This design was run with a modified .lib file in place of the original IHP SG13G2 PDK's. Gate delays, capacitances and power were changed (see the excerpt below), so these are not the results of the original IHP SG13G2. The PDK's .lef, .gds and wire RC files are unchanged.

==> src/rtl/serial_add_seq.sv <==
// Bit-serial adder: one full-adder cell shared across WIDTH bits, LSB first, start/busy/done handshake.
// Optional subtract mode with signed-overflow flag is enabled by defining SERIAL_ADD_SUB_EN.
module serial_add_seq #(
   parameter int WIDTH = 8
) (
   input  logic             clk,
   input  logic             rst,
   input  logic             start,
   input  logic [WIDTH-1:0] a,
   input  logic [WIDTH-1:0] b,
   input  logic             cin,
`ifdef SERIAL_ADD_SUB_EN
   input  logic             sub,
   output logic             ovf,
`endif
   output logic             busy,
   output logic             done,
   output logic [WIDTH-1:0] sum,
   output logic             cout
);

   localparam int CNT_W = $clog2(WIDTH);
   localparam logic [CNT_W-1:0] LAST = CNT_W'(WIDTH - 1);

   typedef enum logic [1:0] {
      IDLE = 2'd0,
      RUN  = 2'd1,
      DONE = 2'd2
   } state_t;

   state_t           state;
   logic [WIDTH-1:0] a_sr;
   logic [WIDTH-1:0] b_sr;
   logic             carry;
   logic [CNT_W-1:0] cnt;
   logic [1:0]       fa_out;

   // Returns {carry_out, sum_bit} of a single full adder.
   function automatic logic [1:0] full_add(input logic x, input logic y, input logic ci);
      logic s;
      logic c;
      s = x ^ y ^ ci;
      c = (x & y) | ((x ^ y) & ci);
      return {c, s};
   endfunction

   assign fa_out = full_add(a_sr[0], b_sr[0], carry);

   always_ff @(posedge clk) begin
      if (rst) begin
         state <= IDLE;
         busy  <= 1'b0;
         done  <= 1'b0;
         sum   <= '0;
         cout  <= 1'b0;
         a_sr  <= '0;
         b_sr  <= '0;
         carry <= 1'b0;
         cnt   <= '0;
`ifdef SERIAL_ADD_SUB_EN
         ovf   <= 1'b0;
`endif
      end else begin
         case (state)
            IDLE: begin
               done <= 1'b0;
               if (start) begin
                  a_sr <= a;
`ifdef SERIAL_ADD_SUB_EN
                  // Subtraction as a + ~b + 1; cin is not used in this mode.
                  b_sr  <= sub ? ~b : b;
                  carry <= sub ? 1'b1 : cin;
                  ovf   <= 1'b0;
`else
                  b_sr  <= b;
                  carry <= cin;
`endif
                  cnt   <= '0;
                  sum   <= '0;
                  cout  <= 1'b0;
                  busy  <= 1'b1;
                  state <= RUN;
               end
            end
            RUN: begin
               sum   <= {fa_out[0], sum[WIDTH-1:1]};
               a_sr  <= {1'b0, a_sr[WIDTH-1:1]};
               b_sr  <= {1'b0, b_sr[WIDTH-1:1]};
               carry <= fa_out[1];
               cnt   <= cnt + CNT_W'(1);
               if (cnt == LAST) begin
                  cout  <= fa_out[1];
`ifdef SERIAL_ADD_SUB_EN
                  // On the MSB cycle, carry holds the carry into the MSB.
                  ovf   <= carry ^ fa_out[1];
`endif
                  busy  <= 1'b0;
                  done  <= 1'b1;
                  state <= DONE;
               end
            end
            DONE: begin
               done  <= 1'b0;
               state <= IDLE;
            end
            default: begin
               busy  <= 1'b0;
               done  <= 1'b0;
               state <= IDLE;
            end
         endcase
      end
   end

endmodule
==> config.mk <==
export PLATFORM = ihp-sg13g2
export DESIGN_NAME = serial_add_seq
export DESIGN_NICKNAME = d
export VERILOG_FILES = /design/src/rtl/serial_add_seq.sv
export SDC_FILE = /design/constraint.sdc
export NUM_CORES = 1
export LEC_CHECK = 0
export ABC_AREA = 1
export BUFFER_PORTS_ARGS = -buffer_cell sg13g2_buf_2
export CORE_ASPECT_RATIO = 0.75
export CORE_MARGIN = 20
export CORE_UTILIZATION = 40
export DETAILED_ROUTE_END_ITERATION = 10
export HOLD_SLACK_MARGIN = 0.15
export LIB_FILES = /design/modified/sg13g2_stdcell_typ_1p20V_25C.lib
export PLACE_DENSITY = 0.7
export SYNTH_ARGS = -nofsm -noshare
export SYNTH_HDL_FRONTEND = slang
export SYNTH_SLANG_ARGS = --single-unit
==> constraint.sdc <==
create_clock -name clk -period 0.95 [get_ports clk]
set_clock_uncertainty 0.15 [all_clocks]
set_input_delay 0.0475 -clock clk [delete_from_list [all_inputs] [get_ports clk]]
set_output_delay 0.0475 -clock clk [all_outputs]
set_load 0.03 [all_outputs]
==> ihp-sg13g2_excerpts/config.mk <==
# Excerpt of ihp-sg13g2/config.mk
# The design's config.mk overrides what is set with ?=.
export DONT_USE_CELLS += \
sg13g2_lgcp_1 \
sg13g2_sighold \
sg13g2_slgcp_1 \
sg13g2_dfrbp_2
export CORE_MARGIN ?= 17.5
export PLACE_DENSITY ?= 0.65
export MIN_ROUTING_LAYER    ?= Metal2
export MAX_ROUTING_LAYER    ?= Metal5
==> ihp-sg13g2_excerpts/tech.lef <==
# Excerpt of ihp-sg13g2/lef/sg13g2_tech.lef
LAYER Metal1
  TYPE ROUTING ;
  DIRECTION HORIZONTAL ;
  PITCH 0.42 ;
  WIDTH 0.16 ;
END Metal1
LAYER Metal2
  TYPE ROUTING ;
  DIRECTION VERTICAL ;
  PITCH 0.48 ;
  WIDTH 0.20 ;
END Metal2
LAYER Metal3
  TYPE ROUTING ;
  DIRECTION HORIZONTAL ;
  PITCH 0.42 ;
  WIDTH 0.20 ;
END Metal3
LAYER Metal4
  TYPE ROUTING ;
  DIRECTION VERTICAL ;
  PITCH 0.48 ;
  WIDTH 0.20 ;
END Metal4
LAYER Metal5
  TYPE ROUTING ;
  DIRECTION HORIZONTAL ;
  PITCH 0.42 ;
  WIDTH 0.20 ;
END Metal5
# Excerpt of ihp-sg13g2/lef/sg13g2_stdcell.lef
SITE CoreSite
  CLASS CORE ;
  SIZE 0.48 BY 3.78 ;
END CoreSite
==> ihp-sg13g2_excerpts/setRC.tcl <==
# Excerpt of ihp-sg13g2/setRC.tcl
# kohm/um and pF/um, for estimates until the routed wires are extracted.
set_layer_rc -layer Metal2 -resistance 2.53519E-03 -capacitance 1.69121E-04
set_layer_rc -layer Metal3 -resistance 1.54329E-03 -capacitance 1.82832E-04
set_layer_rc -layer Metal4 -resistance 6.31424E-04 -capacitance 1.66454E-04
set_layer_rc -layer Metal5 -resistance 6.84051E-04 -capacitance 8.57431E-05
set_wire_rc -signal -resistance 2.07259E-03 -capacitance 1.73072E-04
set_wire_rc -clock -resistance 2.48603E-03 -capacitance 1.44812E-04
==> ihp-sg13g2_excerpts/modified/cells.lib <==
/* Modified .lib (not the original IHP SG13G2 values) */
/* An excerpt, not the whole library; the values are the modified ones that the flow read. Cells:
   for some kinds of gate, the type with the most total area after synthesis of the first run. It
   also covers part of the worst setup path after layout of the first run. Delay tables are given
   for some arcs of that path, cut to the rows and columns near its slews and loads. The other
   tables are samples, cut to their first index points. Other cells, attributes and tables are
   omitted. */
/* /design/modified/sg13g2_stdcell_typ_1p20V_25C.lib (modified) */
library (sg13g2_stdcell_typ_1p20V_25C) {
  delay_model : table_lookup;
  capacitive_load_unit (1,pf);
  leakage_power_unit : "1pW";
  time_unit : "1ns";
  voltage_unit : "1V";
  nom_voltage : 1.2;
  power_lut_template (POWER_7x7ds1) {
    variable_1 : input_transition_time;
    variable_2 : total_output_net_capacitance;
  }
  lu_table_template (TIMING_DELAY_7x7ds1) {
    variable_1 : input_net_transition;
    variable_2 : total_output_net_capacitance;
  }
  power_lut_template (passive_POWER_7x1ds1) {
    variable_1 : input_transition_time;
  }
  cell (sg13g2_a22oi_1) {
    area : 10.8486;
    cell_leakage_power : 74.9871;
    pin (Y) {
      direction : "output";
      function : "!((A1*A2)+(B1*B2))";
      timing () {
        related_pin : "A1";
        timing_sense : negative_unate;
        timing_type : combinational;
        cell_rise (TIMING_DELAY_7x7ds1) {
          index_1 ("0.0186, 0.0966");
          index_2 ("0.001, 0.0234");
          values ( \
            "0.0556976, 0.191116", \
            "0.0844888, 0.225422" \
          );
        }
      }
    }
    pin (A1) {
      direction : "input";
      capacitance : 0.00285532;
    }
    pin (A2) {
      direction : "input";
      capacitance : 0.00284803;
    }
    pin (B1) {
      direction : "input";
      capacitance : 0.00279484;
    }
    pin (B2) {
      direction : "input";
      capacitance : 0.00277416;
    }
  }
  cell (sg13g2_buf_1) {
    area : 7.2576;
    pin (X) {
      direction : "output";
      function : "A";
      timing () {
        related_pin : "A";
        timing_sense : positive_unate;
        timing_type : combinational;
        cell_rise (TIMING_DELAY_7x7ds1) {
          index_1 ("0.0186, 0.0966, 0.174");
          index_2 ("0.001, 0.0234");
          values ( \
            "0.0387667, 0.0899457", \
            "0.06472, 0.116398", \
            "0.0809546, 0.133208" \
          );
        }
      }
    }
    pin (A) {
      direction : "input";
      capacitance : 0.0026708;
    }
  }
  cell (sg13g2_buf_2) {
    area : 9.072;
    pin (X) {
      direction : "output";
      function : "A";
      timing () {
        related_pin : "A";
        timing_sense : positive_unate;
        timing_type : combinational;
        cell_rise (TIMING_DELAY_7x7ds1) {
          index_1 ("0.0186, 0.0966, 0.174, 0.3294");
          index_2 ("0.001, 0.0468");
          values ( \
            "0.0437333, 0.0984376", \
            "0.0729366, 0.128484", \
            "0.0918317, 0.148535", \
            "0.119178, 0.179179" \
          );
        }
        cell_fall (TIMING_DELAY_7x7ds1) {
          index_1 ("0.0186, 0.0966, 0.174");
          index_2 ("0.001, 0.0468");
          values ( \
            "0.0476172, 0.095603", \
            "0.0759164, 0.124916", \
            "0.094522, 0.145007" \
          );
        }
      }
    }
    pin (A) {
      direction : "input";
      capacitance : 0.00309073;
    }
  }
  cell (sg13g2_buf_4) {
    area : 14.5152;
    cell_leakage_power : 161.93;
    pin (X) {
      direction : "output";
      function : "A";
    }
    pin (A) {
      direction : "input";
      capacitance : 0.00436854;
    }
  }
  cell (sg13g2_dfrbpq_1) {
    area : 48.9888;
    cell_leakage_power : 469.675;
    pin (Q) {
      direction : "output";
      function : "IQ";
      timing () {
        related_pin : "CLK";
        timing_sense : non_unate;
        timing_type : rising_edge;
        cell_rise (TIMING_DELAY_7x7ds1) {
          index_1 ("0.0186, 0.0966");
          index_2 ("0.001, 0.0234");
          values ( \
            "0.146933, 0.208263", \
            "0.18225, 0.24412" \
          );
        }
      }
    }
    pin (CLK) {
      direction : "input";
      capacitance : 0.00232653;
      internal_power () {
        rise_power (passive_POWER_7x1ds1) {
          index_1 ("0.0186, 0.0966");
          values ( \
            "0.0132562, 0.0127926" \
          );
        }
      }
    }
    pin (D) {
      direction : "input";
      capacitance : 0.00119248;
    }
    pin (RESET_B) {
      direction : "input";
      capacitance : 0.00427279;
    }
    ff (IQ,IQN) {
      clear : "RESET_B'";
      clocked_on : "CLK";
      next_state : "D";
    }
  }
  cell (sg13g2_dlygate4sd3_1) {
    area : 16.3296;
    pin (X) {
      direction : "output";
      function : "A";
      timing () {
        related_pin : "A";
        timing_sense : positive_unate;
        timing_type : combinational;
        cell_fall (TIMING_DELAY_7x7ds1) {
          index_1 ("0.0186, 0.0966");
          index_2 ("0.001, 0.0234, 0.039");
          values ( \
            "0.279965, 0.340901, 0.37169", \
            "0.313619, 0.374535, 0.404921" \
          );
        }
      }
    }
    pin (A) {
      direction : "input";
      capacitance : 0.00177206;
    }
  }
  cell (sg13g2_inv_1) {
    area : 5.4432;
    cell_leakage_power : 30.2415;
    pin (Y) {
      direction : "output";
      function : "!(A)";
      timing () {
        related_pin : "A";
        timing_sense : negative_unate;
        timing_type : combinational;
        cell_rise (TIMING_DELAY_7x7ds1) {
          index_1 ("0.0186, 0.0966");
          index_2 ("0.001, 0.0234");
          values ( \
            "0.0178913, 0.0738603", \
            "0.0346551, 0.11082" \
          );
        }
      }
    }
    pin (A) {
      direction : "input";
      capacitance : 0.00289612;
    }
  }
  cell (sg13g2_nand2_1) {
    area : 7.2576;
    cell_leakage_power : 83.683;
    pin (Y) {
      direction : "output";
      function : "!(A*B)";
      timing () {
        related_pin : "A";
        timing_sense : negative_unate;
        timing_type : combinational;
        cell_rise (TIMING_DELAY_7x7ds1) {
          index_1 ("0.0186, 0.0966, 0.174");
          index_2 ("0.001, 0.0234, 0.039");
          values ( \
            "0.0172657, 0.0660138, 0.098873", \
            "0.0332163, 0.0984299, 0.132461", \
            "0.0411763, 0.124114, 0.16221" \
          );
        }
      }
      internal_power () {
        related_pin : "B";
        rise_power (POWER_7x7ds1) {
          index_1 ("0.0186, 0.0966");
          index_2 ("0.001, 0.0234");
          values ( \
            "0.00322249, 0.00346623", \
            "0.00297048, 0.00324134" \
          );
        }
      }
    }
    pin (A) {
      direction : "input";
      capacitance : 0.00328996;
    }
    pin (B) {
      direction : "input";
      capacitance : 0.00339506;
    }
  }
  cell (sg13g2_nor2_1) {
    area : 7.2576;
    cell_leakage_power : 58.0465;
    pin (Y) {
      direction : "output";
      function : "!(A+B)";
      timing () {
        related_pin : "A";
        timing_sense : negative_unate;
        timing_type : combinational;
        cell_fall (TIMING_DELAY_7x7ds1) {
          index_1 ("0.0186, 0.0966");
          index_2 ("0.001, 0.0234, 0.039");
          values ( \
            "0.0168485, 0.0513619, 0.0745422", \
            "0.0344626, 0.0825755, 0.107484" \
          );
        }
      }
      internal_power () {
        related_pin : "B";
        rise_power (POWER_7x7ds1) {
          index_1 ("0.0186, 0.0966, 0.174");
          index_2 ("0.001, 0.0234");
          values ( \
            "0.0035426, 0.00420521", \
            "0.0034103, 0.0038035", \
            "0.00365468, 0.00376842" \
          );
        }
      }
    }
    pin (A) {
      direction : "input";
      capacitance : 0.00301027;
    }
    pin (B) {
      direction : "input";
      capacitance : 0.00288987;
    }
  }
  cell (sg13g2_nor2b_1) {
    area : 9.072;
    pin (Y) {
      direction : "output";
      function : "!(A+!B_N)";
      timing () {
        related_pin : "B_N";
        timing_sense : positive_unate;
        timing_type : combinational;
        cell_fall (TIMING_DELAY_7x7ds1) {
          index_1 ("0.0186, 0.0966, 0.174");
          index_2 ("0.001, 0.0234");
          values ( \
            "0.0394822, 0.0756557", \
            "0.0618569, 0.0988216", \
            "0.0757462, 0.113368" \
          );
        }
      }
    }
    pin (A) {
      direction : "input";
      capacitance : 0.00289425;
    }
    pin (B_N) {
      direction : "input";
      capacitance : 0.00224327;
    }
  }
  cell (sg13g2_nor3_1) {
    area : 9.072;
    pin (Y) {
      direction : "output";
      function : "!(A+B+C)";
      timing () {
        related_pin : "C";
        timing_sense : negative_unate;
        timing_type : combinational;
        cell_rise (TIMING_DELAY_7x7ds1) {
          index_1 ("0.0186, 0.0966");
          index_2 ("0.001, 0.0234, 0.039");
          values ( \
            "0.0368299, 0.171455, 0.262986", \
            "0.0535518, 0.191164, 0.283055" \
          );
        }
      }
    }
    pin (A) {
      direction : "input";
      capacitance : 0.00298087;
    }
    pin (B) {
      direction : "input";
      capacitance : 0.00299204;
    }
    pin (C) {
      direction : "input";
      capacitance : 0.00286977;
    }
  }
  cell (sg13g2_o21ai_1) {
    area : 9.072;
    cell_leakage_power : 70.9184;
    pin (Y) {
      direction : "output";
      function : "!((A1+A2)*B1)";
      timing () {
        related_pin : "A1";
        timing_sense : negative_unate;
        timing_type : combinational;
        cell_rise (TIMING_DELAY_7x7ds1) {
          index_1 ("0.0186, 0.0966");
          index_2 ("0.001, 0.0234, 0.039");
          values ( \
            "0.0601573, 0.201264, 0.297886", \
            "0.0858135, 0.230429, 0.327305" \
          );
        }
      }
    }
    pin (A1) {
      direction : "input";
      capacitance : 0.00350641;
    }
    pin (A2) {
      direction : "input";
      capacitance : 0.00347422;
    }
    pin (B1) {
      direction : "input";
      capacitance : 0.00333802;
    }
  }
  cell (sg13g2_tiehi) {
    area : 7.2576;
    cell_leakage_power : 58.0661;
    pin (L_HI) {
      direction : "output";
      function : "1";
    }
  }
}
Results with the modified .lib:
## The excerpt's cells in the synthesized netlist of the first run

Cells by type:

| cell | number | area of all instances (um^2) |
|---|---|---|
| dfrbpq_1 | 33 | 1616.6 |
| nor2_1 | 50 | 362.9 |
| nor3_1 | 19 | 172.4 |
| nand2_1 | 21 | 152.4 |
| o21ai_1 | 16 | 145.2 |
| inv_1 | 22 | 119.8 |
| nor2b_1 | 10 | 90.7 |
| a22oi_1 | 7 | 75.9 |
| buf_4 | 4 | 58.1 |
| buf_1 | 3 | 21.8 |
| buf_2 | 2 | 18.1 |
| tiehi | 1 | 7.3 |
| other types (6) | 14 | 174.2 |
| all cells | 202 | 3015.3 |

## Worst setup path after layout of the first run, arc by arc

With extracted wires. A load is pins plus wire; the timer also models wire resistance, so a delay can differ from the table's value at that load.

| start of the path | value |
|---|---|
| path type | input port to flip-flop |
| input arrival | 0.0475 ns |

Arc by arc:

| cell | pins | edge in and out | input wire delay (ns) | slew at the input (ns) | fanout | output load (pF) | arc delay (ns) |
|---|---|---|---|---|---|---|---|
| dlygate4sd3_1 | A -> X | fall -> fall | 0.0000 | 0.0001 | 1 | 0.0048 | 0.2823 |
| buf_2 | A -> X | fall -> fall | 0.0000 | 0.0326 | 1 | 0.0049 | 0.0568 |
| nor2b_1 | B_N -> Y | fall -> fall | 0.0000 | 0.0168 | 1 | 0.0065 | 0.0479 |
| nor2_2 | A -> Y | fall -> rise | 0.0001 | 0.0221 | 6 | 0.0382 | 0.1007 |
| buf_2 | A -> X | rise -> rise | 0.0002 | 0.1139 | 6 | 0.0272 | 0.1090 |
| buf_1 | A -> X | rise -> rise | 0.0004 | 0.0522 | 5 | 0.0202 | 0.0939 |
| nor2_1 | A -> Y | rise -> fall | 0.0002 | 0.0702 | 1 | 0.0038 | 0.0340 |
| nor3_1 | C -> Y | fall -> rise | 0.0000 | 0.0216 | 1 | 0.0030 | 0.0496 |

| at the end point | value |
|---|---|
| arrival time | 0.8227 ns |
| data required time | 0.8545 ns |
| slack | 0.0318 ns |

Results with the modified .lib:
==> results of run 1 <==
==> worst register-to-register path: stages, from the launching register on <==
cell	delay, ns
dfrbpq_1	0.18
inv_2	0.03
nor2_2	0.03
nor2_2	0.10
buf_2	0.11
buf_1	0.09
nor2_1	0.03
nor3_1	0.05
==> registers in the layout, indices dropped and copies added (netlist names) <==
signal,flops
sum,8
b_sr,8
busy,1
cout,1
done,1
state,2
cnt,3
carry,1
a_sr,8
==> area by class of cell <==
type                       instances  area [sq um]  share of cell area [%]
clock buffer                      16           181                    4.12
inverter                          24           138                    3.13
tie                               33           240                    5.43
multi-input combinational        133          1110                    25.2
timing repair buffer              91          1120                    25.5
sequential                        33          1620                    36.7
==> stage by stage <==
stage	hold WS (ns)	total power, mW
global placement	0.0533	2.86
CTS	0.150	4.04
finish	0.149	4.03
global route	0.156	4.17
floorplan	-0.000964	2.76
detailed placement	0.0527	2.86
==> layer usage <==
layer	vias up	routed length (um)
Metal1	881	-
Metal2	642	3320
Metal5	-	10
Metal3	16	2490
Metal4	3	57
==> power by group through the flow <==
stage | logic (mW) | registers, mW | clock network [mW]
floorplan | 0.310 | 2.45 | 0
global placement | 0.412 | 2.44 | 0
detailed placement | 0.418 | 2.45 | 0
CTS | 0.605 | 2.42 | 1.01
global route | 0.676 | 2.43 | 1.07
finish | 0.625 | 2.43 | 0.982
==> path summary, 6_finish.rpt <==
path	from	slack (ns)	end	depth (start not counted)
setup reg to reg	state[0]	0.06	b_sr[4]	7
hold reg to reg	cnt[2]	0.15	state[1]	3
hold / removal	cnt[2]	0.15	state[1]	3
setup / recovery	start	0.03	b_sr[4]	8
==> synthesized netlist by cell type, types with 2 or more instances <==
cell type and n:
nor2b_1 10, nor2_2 4, a21oi_1 4, a21oi_2 2
inv_1 22, nor3_1 19, buf_1 3, buf_8 2
o21ai_1 16, dfrbpq_1 33, buf_2 2, a22oi_1 7
nand2_1 21, nor2_1 50, buf_4 4
==> repair_timing <==
action,4_1_cts,5_1_grt
setup buffers,0,2
resized for setup,0,5
hold buffers,40,0
setup endpoints to repair,0,11
hold endpoints to repair,33,0
==> kinds of logic after synthesis <==
| family | Yosys count | synth area share, % |
|---|---|---|
| AOI/OAI and AO/OA | 29 | 9.50 |
| buffers and inverters | 35 | 9.39 |
| DFF | 33 | 53.6 |
| other | 1 | 0.241 |
| and+or+nand+nor | 104 | 27.3 |
==> metrics.csv, run 1 <==
metric;value;unit
grt_pass1_vias;1643;
pwr-share-clk;24.3;%
ant_nets;0;
drt-pass1-iter-count;4;
fmax;1.09;GHz
metal2_usage;13.5;%
path_cells;dlygate4sd3_1, buf_2, nor2b_1, nor2_2, buf_2, buf_1, nor2_1, nor3_1;
core;0.00717;sq mm
clk_path_buf_depth;2;
maxCapViolations;0;
drive_above_1_share;16.7;%
setup_viol;0;
dieArea;0.0162;sq mm
wl_per_cell;17.8;um
clock_sinks;33;
fanout_violations;0;
die_h;115;um
vias_per_cell;4.67;
cts_max_level;3;
port-buffer-count;30;
crit_family;buffers and inverters;
mostFrequentLayoutCell;nor2_1;
yosys_warnings;1;
grt.overflow.total;0;
cp_data_arrival_time;0.82;ns
critPathCaptureType;register;
ys_seq_elements;33;
rsz0062_at_grt;false;
critPathRequiredTime;0.85;ns
timing.critical_path.mode_cell;buf_2;
antenna_found_initial;0;
cts-root-buf;buf_4;
leakagePower;175;nW
grtUsageTotal;5.27;%
pre_cts_slack;0.0405;ns
cpPeakStageDelay;0.28;ns
critical_path_class;input pin to register;
grtUsagemetal3;8.33;%
area_growth;46.1;%
layout_worst_path_cycle_share;96.7;%
cp_max_fo;6;
finalMaxSlewViolations;0;
dpl_cell_area;0.00354;sq mm
synth_top_area_share;53.6;%
metal4_usage;0;%
antenna_cells;0;
startpoint_type;input pin;
cts_inserted_buffers;9;
fin_ws;0.0318;ns
drc;0;
ys.flop_type;dfrbpq_1;
synth_area_leaders;dfrbpq_1 54%, nor2_1 12%, nor3_1 5.7%;
power_switching;0.590;mW
instances_no_fill;330;
postSynthAreaPerCell;14.9;sq um
netSwitchingFraction;14.6;%
final_util;61.5;%
cts.clk_slew.worst_paths;0.03;ns
ios;31;
p_seq_share;60.2;%
ys_types;18;
final_area;0.00441;sq mm
grt_pass1_wl;9340;um
die_width;140;um
drt-initial-drc-count;94;
nFillCells;407;
fin_setup_tns;0;ns
busiest_layer;Metal2;
rows;19;
power_report.internal_total;3.44;mW
synth_top_area_cell;dfrbpq_1;
max-slew-margin-rel;94.4;%
hold_viol_final;0;
fin_nets;345;
gp_congestion;0.492;
hp-class;register to register;
dp.cells;272;
p_comb_share;15.5;%
ir_worst_vdd;6350;uV
final_cell_mix;50 x nor2_1, 40 x dlygate4sd3_1, 34 x buf_2, 33 x dfrbpq_1, 33 x tiehi;
cts_tree;done;
vias;1542;
syn_inst;202;
fin_crit;0.918;ns
cp_slowest_cell;dlygate4sd3_1;
power.density;915;mW/mm^2
grt_max_degree;9;
outcome;finished clean;
tap_cells;0;
start_util;42.1;%
syn_area;0.00302;sq mm
tightest_slew;0.140;ns
synth-seq-area-share;53.6;%
clock_latency;0.17;ns
wl;5880;um
cp_num_buf_inv;4;
post-dp-hpwl;4080;um
Power figures use the tool's default switching activity.
==> run 2: changes to the inputs <==
- PLACE_DENSITY: 0.7 -> default
- REMOVE_ABC_BUFFERS: default -> 1
Results with the modified .lib:
==> metrics.csv, run 2 (synthesis gave the netlist of run 1 again) <==
metric;value;unit;change
outcome;finished clean;;
final_area;0.00443;sq mm;+0.41%
p_seq_share;60.1;%;about the same
worstRegToRegCells;6;;-1
wl;5930;um;+0.92%
wl_metal4;37;um;-35%
cpPeakStageDelay;0.19;ns;-0.09 ns
maxCapViolations;0;;unchanged
core;0.00717;sq mm;unchanged
drc;0;;unchanged
drt-initial-drc-count;61;;-35%
vias_per_cell;4.68;;+0.13%
post-dp-hpwl;4170;um;+2.1%
pwr-share-clk;24.4;%;about the same
fmax;1.11;GHz;+1.8%
cp_data_arrival_time;0.82;ns;about the same
fin_crit;0.902;ns;-0.0158 ns
fin_setup_tns;0;ns;unchanged
critPathRequiredTime;0.87;ns;+0.02 ns
cts_inserted_buffers;9;;unchanged
nFillCells;398;;-2.2%
tightest_slew;0.119;ns;-0.0207 ns
ir_worst_vdd;8020;uV;+26%
finalMaxSlewViolations;0;;unchanged
critical_path_class;register to register;;
grt_max_degree;9;;unchanged
power.density;913;mW/mm^2;-0.17%
fanout_violations;0;;unchanged
cts_tree;done;;
vias;1544;;+0.13%
die_width;140;um;unchanged
netSwitchingFraction;14.7;%;+0.050 points
worstReg2RegEnd;sum[5];;
drive_above_1_share;17.9;%;+1.2 points
wl_metal3;2730;um;+9.4%
grt.overflow.total;0;;unchanged
antenna_found_initial;0;;unchanged
routedLengthmetal2;3170;um;-4.6%
fin_nets;345;;unchanged
power_switching;0.594;mW;+0.58%
clk_path_buf_depth;2;;unchanged
top_regs;a_sr: 8 flops, b_sr: 8 flops, sum: 8 flops;;
grt_pass1_vias;1673;;+1.8%
dr.max_layer_used;Metal4;;
r2r_start;state[0];;
dpl_cell_area;0.00353;sq mm;-0.10%
leakagePower;176;nW;+0.42%
hold_end;sum[4];;
clock_latency;0.18;ns;about the same
area_growth;46.8;%;
fin_ws;0.0476;ns;+0.0158 ns
cp_max_fo;7;;+1
dieArea;0.0162;sq mm;unchanged
antenna_cells;0;;unchanged
grt_pass1_wl;9720;um;+4.1%
wl_per_cell;18.0;um;+0.92%
rows;19;;unchanged
hold-path-cell-count;2;;-1
hold_viol_final;0;;unchanged
cts-root-buf;buf_4;;
grtUsageTotal;5.57;%;+0.31 points
power_report.internal_total;3.45;mW;+0.18%
ios;31;;unchanged
final_util;61.7;%;+0.25 points
mostFrequentLayoutCell;nor2_1;;
drt-pass1-iter-count;4;;unchanged
tap_cells;0;;unchanged
max-slew-margin-rel;95.2;%;+0.83 points
clock_sinks;33;;unchanged
ff2ff_setup_slack;0.05;ns;about the same
startpoint_type;register;;
setup_viol;0;;unchanged
hold_start;sum[4];;
layout_worst_path_cycle_share;95.0;%;-1.7 points
port-buffer-count;30;;unchanged
die_h;115;um;unchanged
cts.clk_slew.worst_paths;0.03;ns;about the same
cp_slowest_cell;dfrbpq_1;;
p_comb_share;15.5;%;about the same
pre_cts_slack;0.0517;ns;+0.0112 ns
final_cell_mix;50 x nor2_1, 42 x dlygate4sd3_1, 37 x buf_2, 33 x tiehi, 32 x dfrbpq_1;;
start_util;42.1;%;unchanged
cts_max_level;3;;unchanged
p_total;4.04;mW;+0.24%
hp-class;register to register;;
gp_congestion;0.488;;-0.83%
critPathCaptureType;register;;
path_cells;inv_2, nor2_2, buf_2, buf_1, a22oi_1, nor2_1;;
ant_nets;0;;unchanged
==> run 2: what timing repair did <==
action / CTS / global route
setup buffers: 0 / 0
setup endpoints to repair: 0 / 7
resized for setup: 0 / 5
endpoints found under the hold margin: 33 / 0
hold buffers: 42 / 0
==> run 2: area by class of cell <==
| cell class | instances | area [sq um] | share of cell area [%] |
|---|---|---|---|
| Sequential cell | 33 | 1620 | 36.6 |
| Timing Repair Buffer | 91 | 1130 | 25.6 |
| Multi-Input combinational cell | 133 | 1120 | 25.2 |
| Tie cell | 33 | 240 | 5.41 |
| Clock buffer | 16 | 181 | 4.10 |
| Inverter | 24 | 138 | 3.12 |
==> run 2: layer usage <==
metal | global-route usage, % | vias up
Metal1 | - | 881
Metal2 | 14.1 | 653
Metal3 | 8.97 | 10
Metal4 | 0 | 0
Metal5 | 0 | -
==> run 2: power groups by stage <==
| stage | registers, mW | logic, mW | clock network, mW |
|---|---|---|---|
| 2_1_floorplan | 2.45 | 0.244 | 0 |
| 3_3_place_gp | 2.45 | 0.408 | 0 |
| 3_5_place_dp | 2.45 | 0.412 | 0 |
| 4_1_cts | 2.43 | 0.613 | 1.00 |
| 5_1_grt | 2.44 | 0.677 | 1.07 |
| 6_report | 2.43 | 0.626 | 0.985 |
==> run 2: per-stage QoR <==
stage / hold WS (ns) / cells
finish: 0.150 / 330
global route: 0.160 / 330
CTS: 0.154 / 330
detailed placement: 0.0548 / 272
global placement: 0.0520 / 272
floorplan: -0.0570 / 223
==> run 2: worst max-delay path: cells and delay by family, from the launching register on <==
kind | cells | cell delay (ns)
buffers and inverters | 3 | 0.26
DFF | 1 | 0.19
and+or+nand+nor | 2 | 0.11
AOI/OAI and AO/OA | 1 | 0.10
==> run 2: worst max path at each step <==
stage / slack (ns) / depth (start not counted) / endpoint / from
CTS: 0.02 / 5 / state[1] / cnt[0]
global route: -0.002 / 7 / a_sr[5] / state[0]
detailed placement: 0.05 / 9 / cout / state[0]
global placement: 0.07 / 9 / cout / state[0]
floorplan: -0.19 / 6 / a_sr[7] / state[0]
finish: 0.05 / 6 / sum[5] / state[0]
==> run 3: changes to the inputs <==
- ABC_AREA: 1 -> default
- GPL_TIMING_DRIVEN: default -> 0
Results with the modified .lib:
==> metrics.csv, run 3 <==
metric;value;unit;change
outcome;complete, but fails checks;;
failed_checks;setup timing;;
gp_congestion;0.503;;+3.1%
dpl_cell_area;0.00339;sq mm;-4.2%
maxCapViolations;0;;unchanged
cts_max_level;3;;unchanged
antenna_found_initial;0;;unchanged
grtUsageTotal;5.47;%;-0.10 points
rsz0062_at_grt;true;;
startpoint_type;register;;
syn_inst;163;;-19%
dieArea;0.0157;sq mm;-3.1%
ant_nets;0;;unchanged
nFillCells;346;;-13%
synth_top_area_cell;dfrbpq_1;;
p_total;3.82;mW;-5.4%
max-slew-margin-rel;94.6;%;-0.66 points
setup_viol;9;;+9
instances_no_fill;282;;-15%
final_cell_mix;34 x buf_2, 33 x tiehi, 32 x dfrbpq_1, 29 x dlygate4sd3_1;;
wl;5650;um;-4.8%
cp_num_buf_inv;2;;-1
r2r_start;state[0];;
grt_pass1_wl;9370;um;-3.6%
tightest_slew;0.136;ns;+0.0165 ns
mostFrequentLayoutCell;buf_2;;
rows;18;;-1
vias_per_cell;5.01;;+7.0%
cts_tree;done;;
finalMaxSlewViolations;0;;unchanged
hold-path-cell-count;4;;+2
path_cells;o21ai_1, buf_2, buf_4, a21oi_1, a221oi_1;;
drc;0;;unchanged
fin_nets;297;;-14%
critPathRequiredTime;0.84;ns;-0.03 ns
antenna_cells;0;;unchanged
clock_latency;0.17;ns;about the same
cts_inserted_buffers;9;;unchanged
clk_path_buf_depth;2;;unchanged
port-buffer-count;30;;unchanged
cts.clk_slew.worst_paths;0.03;ns;about the same
hold_start;start;;
crit_family;compound AO/OA/AOI/OAI gates;;
critPathCaptureType;register;;
drt-pass1-iter-count;2;;-2
ir_worst_vdd;7730;uV;-3.6%
fin_crit;0.981;ns;+0.0788 ns
synth_top_area_share;56.2;%;+2.5 points
fmax;1.02;GHz;-8.0%
hold_viol_final;0;;unchanged
pre_cts_slack;-0.156;ns;-0.208 ns
final_area;0.00420;sq mm;-5.0%
ff2ff_setup_slack;-0.03;ns;-0.08 ns
area_growth;45.9;%;
post-dp-hpwl;3930;um;-5.7%
cp_data_arrival_time;0.87;ns;+0.05 ns
cp_max_fo;8;;+1
yosysMostFrequentCell;dfrbpq_1;;
power.density;910;mW/mm^2;-0.39%
ys.flop_type;dfrbpq_1;;
critical_path_class;register to register;;
synth-seq-area-share;56.2;%;+2.5 points
die_width;138;um;-1.6%
wl_per_cell;20.0;um;+11%
leakagePower;159;nW;-9.6%
hold_buffers;29;;-31%
cts-root-buf;buf_4;;
fin_ws;-0.0311;ns;-0.0788 ns
drt-initial-drc-count;53;;-13%
ys_seq_elements;33;;unchanged
postSynthAreaPerCell;17.7;sq um;+18%
ys_types;24;;+6
grt.overflow.total;0;;unchanged
core;0.00663;sq mm;-7.5%
hp-class;input pin to register;;
vias;1412;;-8.5%
tap_cells;0;;unchanged
worstReg2RegEnd;b_sr[2];;
die_h;113;um;-1.5%
grt_pass1_vias;1553;;-7.2%
synth_area_leaders;dfrbpq_1 56%, a221oi_1 7.1%, a21oi_2 5.0%;;
hold_end;b_sr[7];;
drive_above_1_share;24.1;%;+6.2 points
start_util;43.4;%;+1.4 points
syn_area;0.00288;sq mm;-4.5%
clock_sinks;33;;unchanged
layout_worst_path_cycle_share;103;%;+8.3 points
yosys_warnings;1;;unchanged
worstRegToRegCells;5;;-1
cp_slowest_cell;dfrbpq_2;;
grt_max_degree;9;;unchanged
top_regs;a_sr: 8 flops, b_sr: 8 flops, sum: 8 flops;;
synth_common_cells;33 x dfrbpq_1, 17 x nor2_1, 15 x inv_1;;
dp.cells;232;;-15%
ios;31;;unchanged
fanout_violations;0;;unchanged
cpPeakStageDelay;0.18;ns;about the same
run 3: kinds of logic (layout without fill, tap and decap cells):
logic type,count (synthesis),in the layout,synth area share (%)
buffers and inverters,29,116,8.00
other,1,33,0.252
AO/OA/AOI/OAI,51,51,21.3
AND/OR/NAND/NOR,47,47,13.3
flip-flops,33,33,56.2
XOR/XNOR,2,2,1.01
run 3: tightest hold or removal path: cells and delay by family:
| kind | cells | cell delay (ns) |
|---|---|---|
| buf+inv | 1 | 0.05 |
| simple gates | 2 | 0.13 |
| compound gates | 1 | 0.08 |
run 3: timing repair:
item,in CTS,in global routing
gates cloned,0,0
setup buffers,5,1
endpoints found under the setup margin,28,21
gates resized for setup,23,6
pin swaps,9,8
hold endpoints to repair,33,5
run 3: per-layer routing:
layer | routed length (um) | up-vias | global-route usage [%]
Metal3 | 2530 | 12 | 8.76
Metal1 | - | 798 | -
Metal4 | 37 | 0 | 0
Metal5 | 0 | - | 0
Metal2 | 3080 | 602 | 13.9
run 3: layout make-up:
type | instances | area [sq um] | area share (%)
Clock buffer | 16 | 181 | 4.32
Sequential cell | 33 | 1620 | 38.5
Tie cell | 33 | 240 | 5.70
Timing Repair Buffer | 83 | 1040 | 24.7
Inverter | 17 | 96.2 | 2.29
Multi-Input combinational cell | 100 | 1030 | 24.5
run 3: how the worst max path moves through the flow:
stage	from	endpoint	slack (ns)	cells after the start
CTS	state[0]	b_sr[2]	-0.02	5
finish	state[0]	b_sr[2]	-0.03	5
detailed placement	state[0]	a_sr[2]	-0.16	6
floorplan	state[0]	a_sr[0]	-0.83	2
global placement	state[0]	a_sr[1]	-1.36	2
global route	state[0]	b_sr[2]	-0.08	5
run 3: report_power, final:
part / switching, mW / total [mW] / internal, mW
registers: 0.0312 / 2.39 / 2.36
logic: 0.160 / 0.454 / 0.294
clock network: 0.330 / 0.978 / 0.649
total: 0.521 / 3.82 / 3.30
run 3: metrics by stage:
stage | hold WS [ns] | utilization [%] | setup TNS [ns]
after floorplan | -0.0570 | - | -23.82
after global placement | 0.0492 | 49.0 | -38.43
after detailed placement | 0.0524 | 51.1 | -2.31
after CTS | 0.00655 | 62.6 | -0.147
after global routing | 0.0000769 | 63.4 | -1.09
final | 0.0190 | 63.4 | -0.127
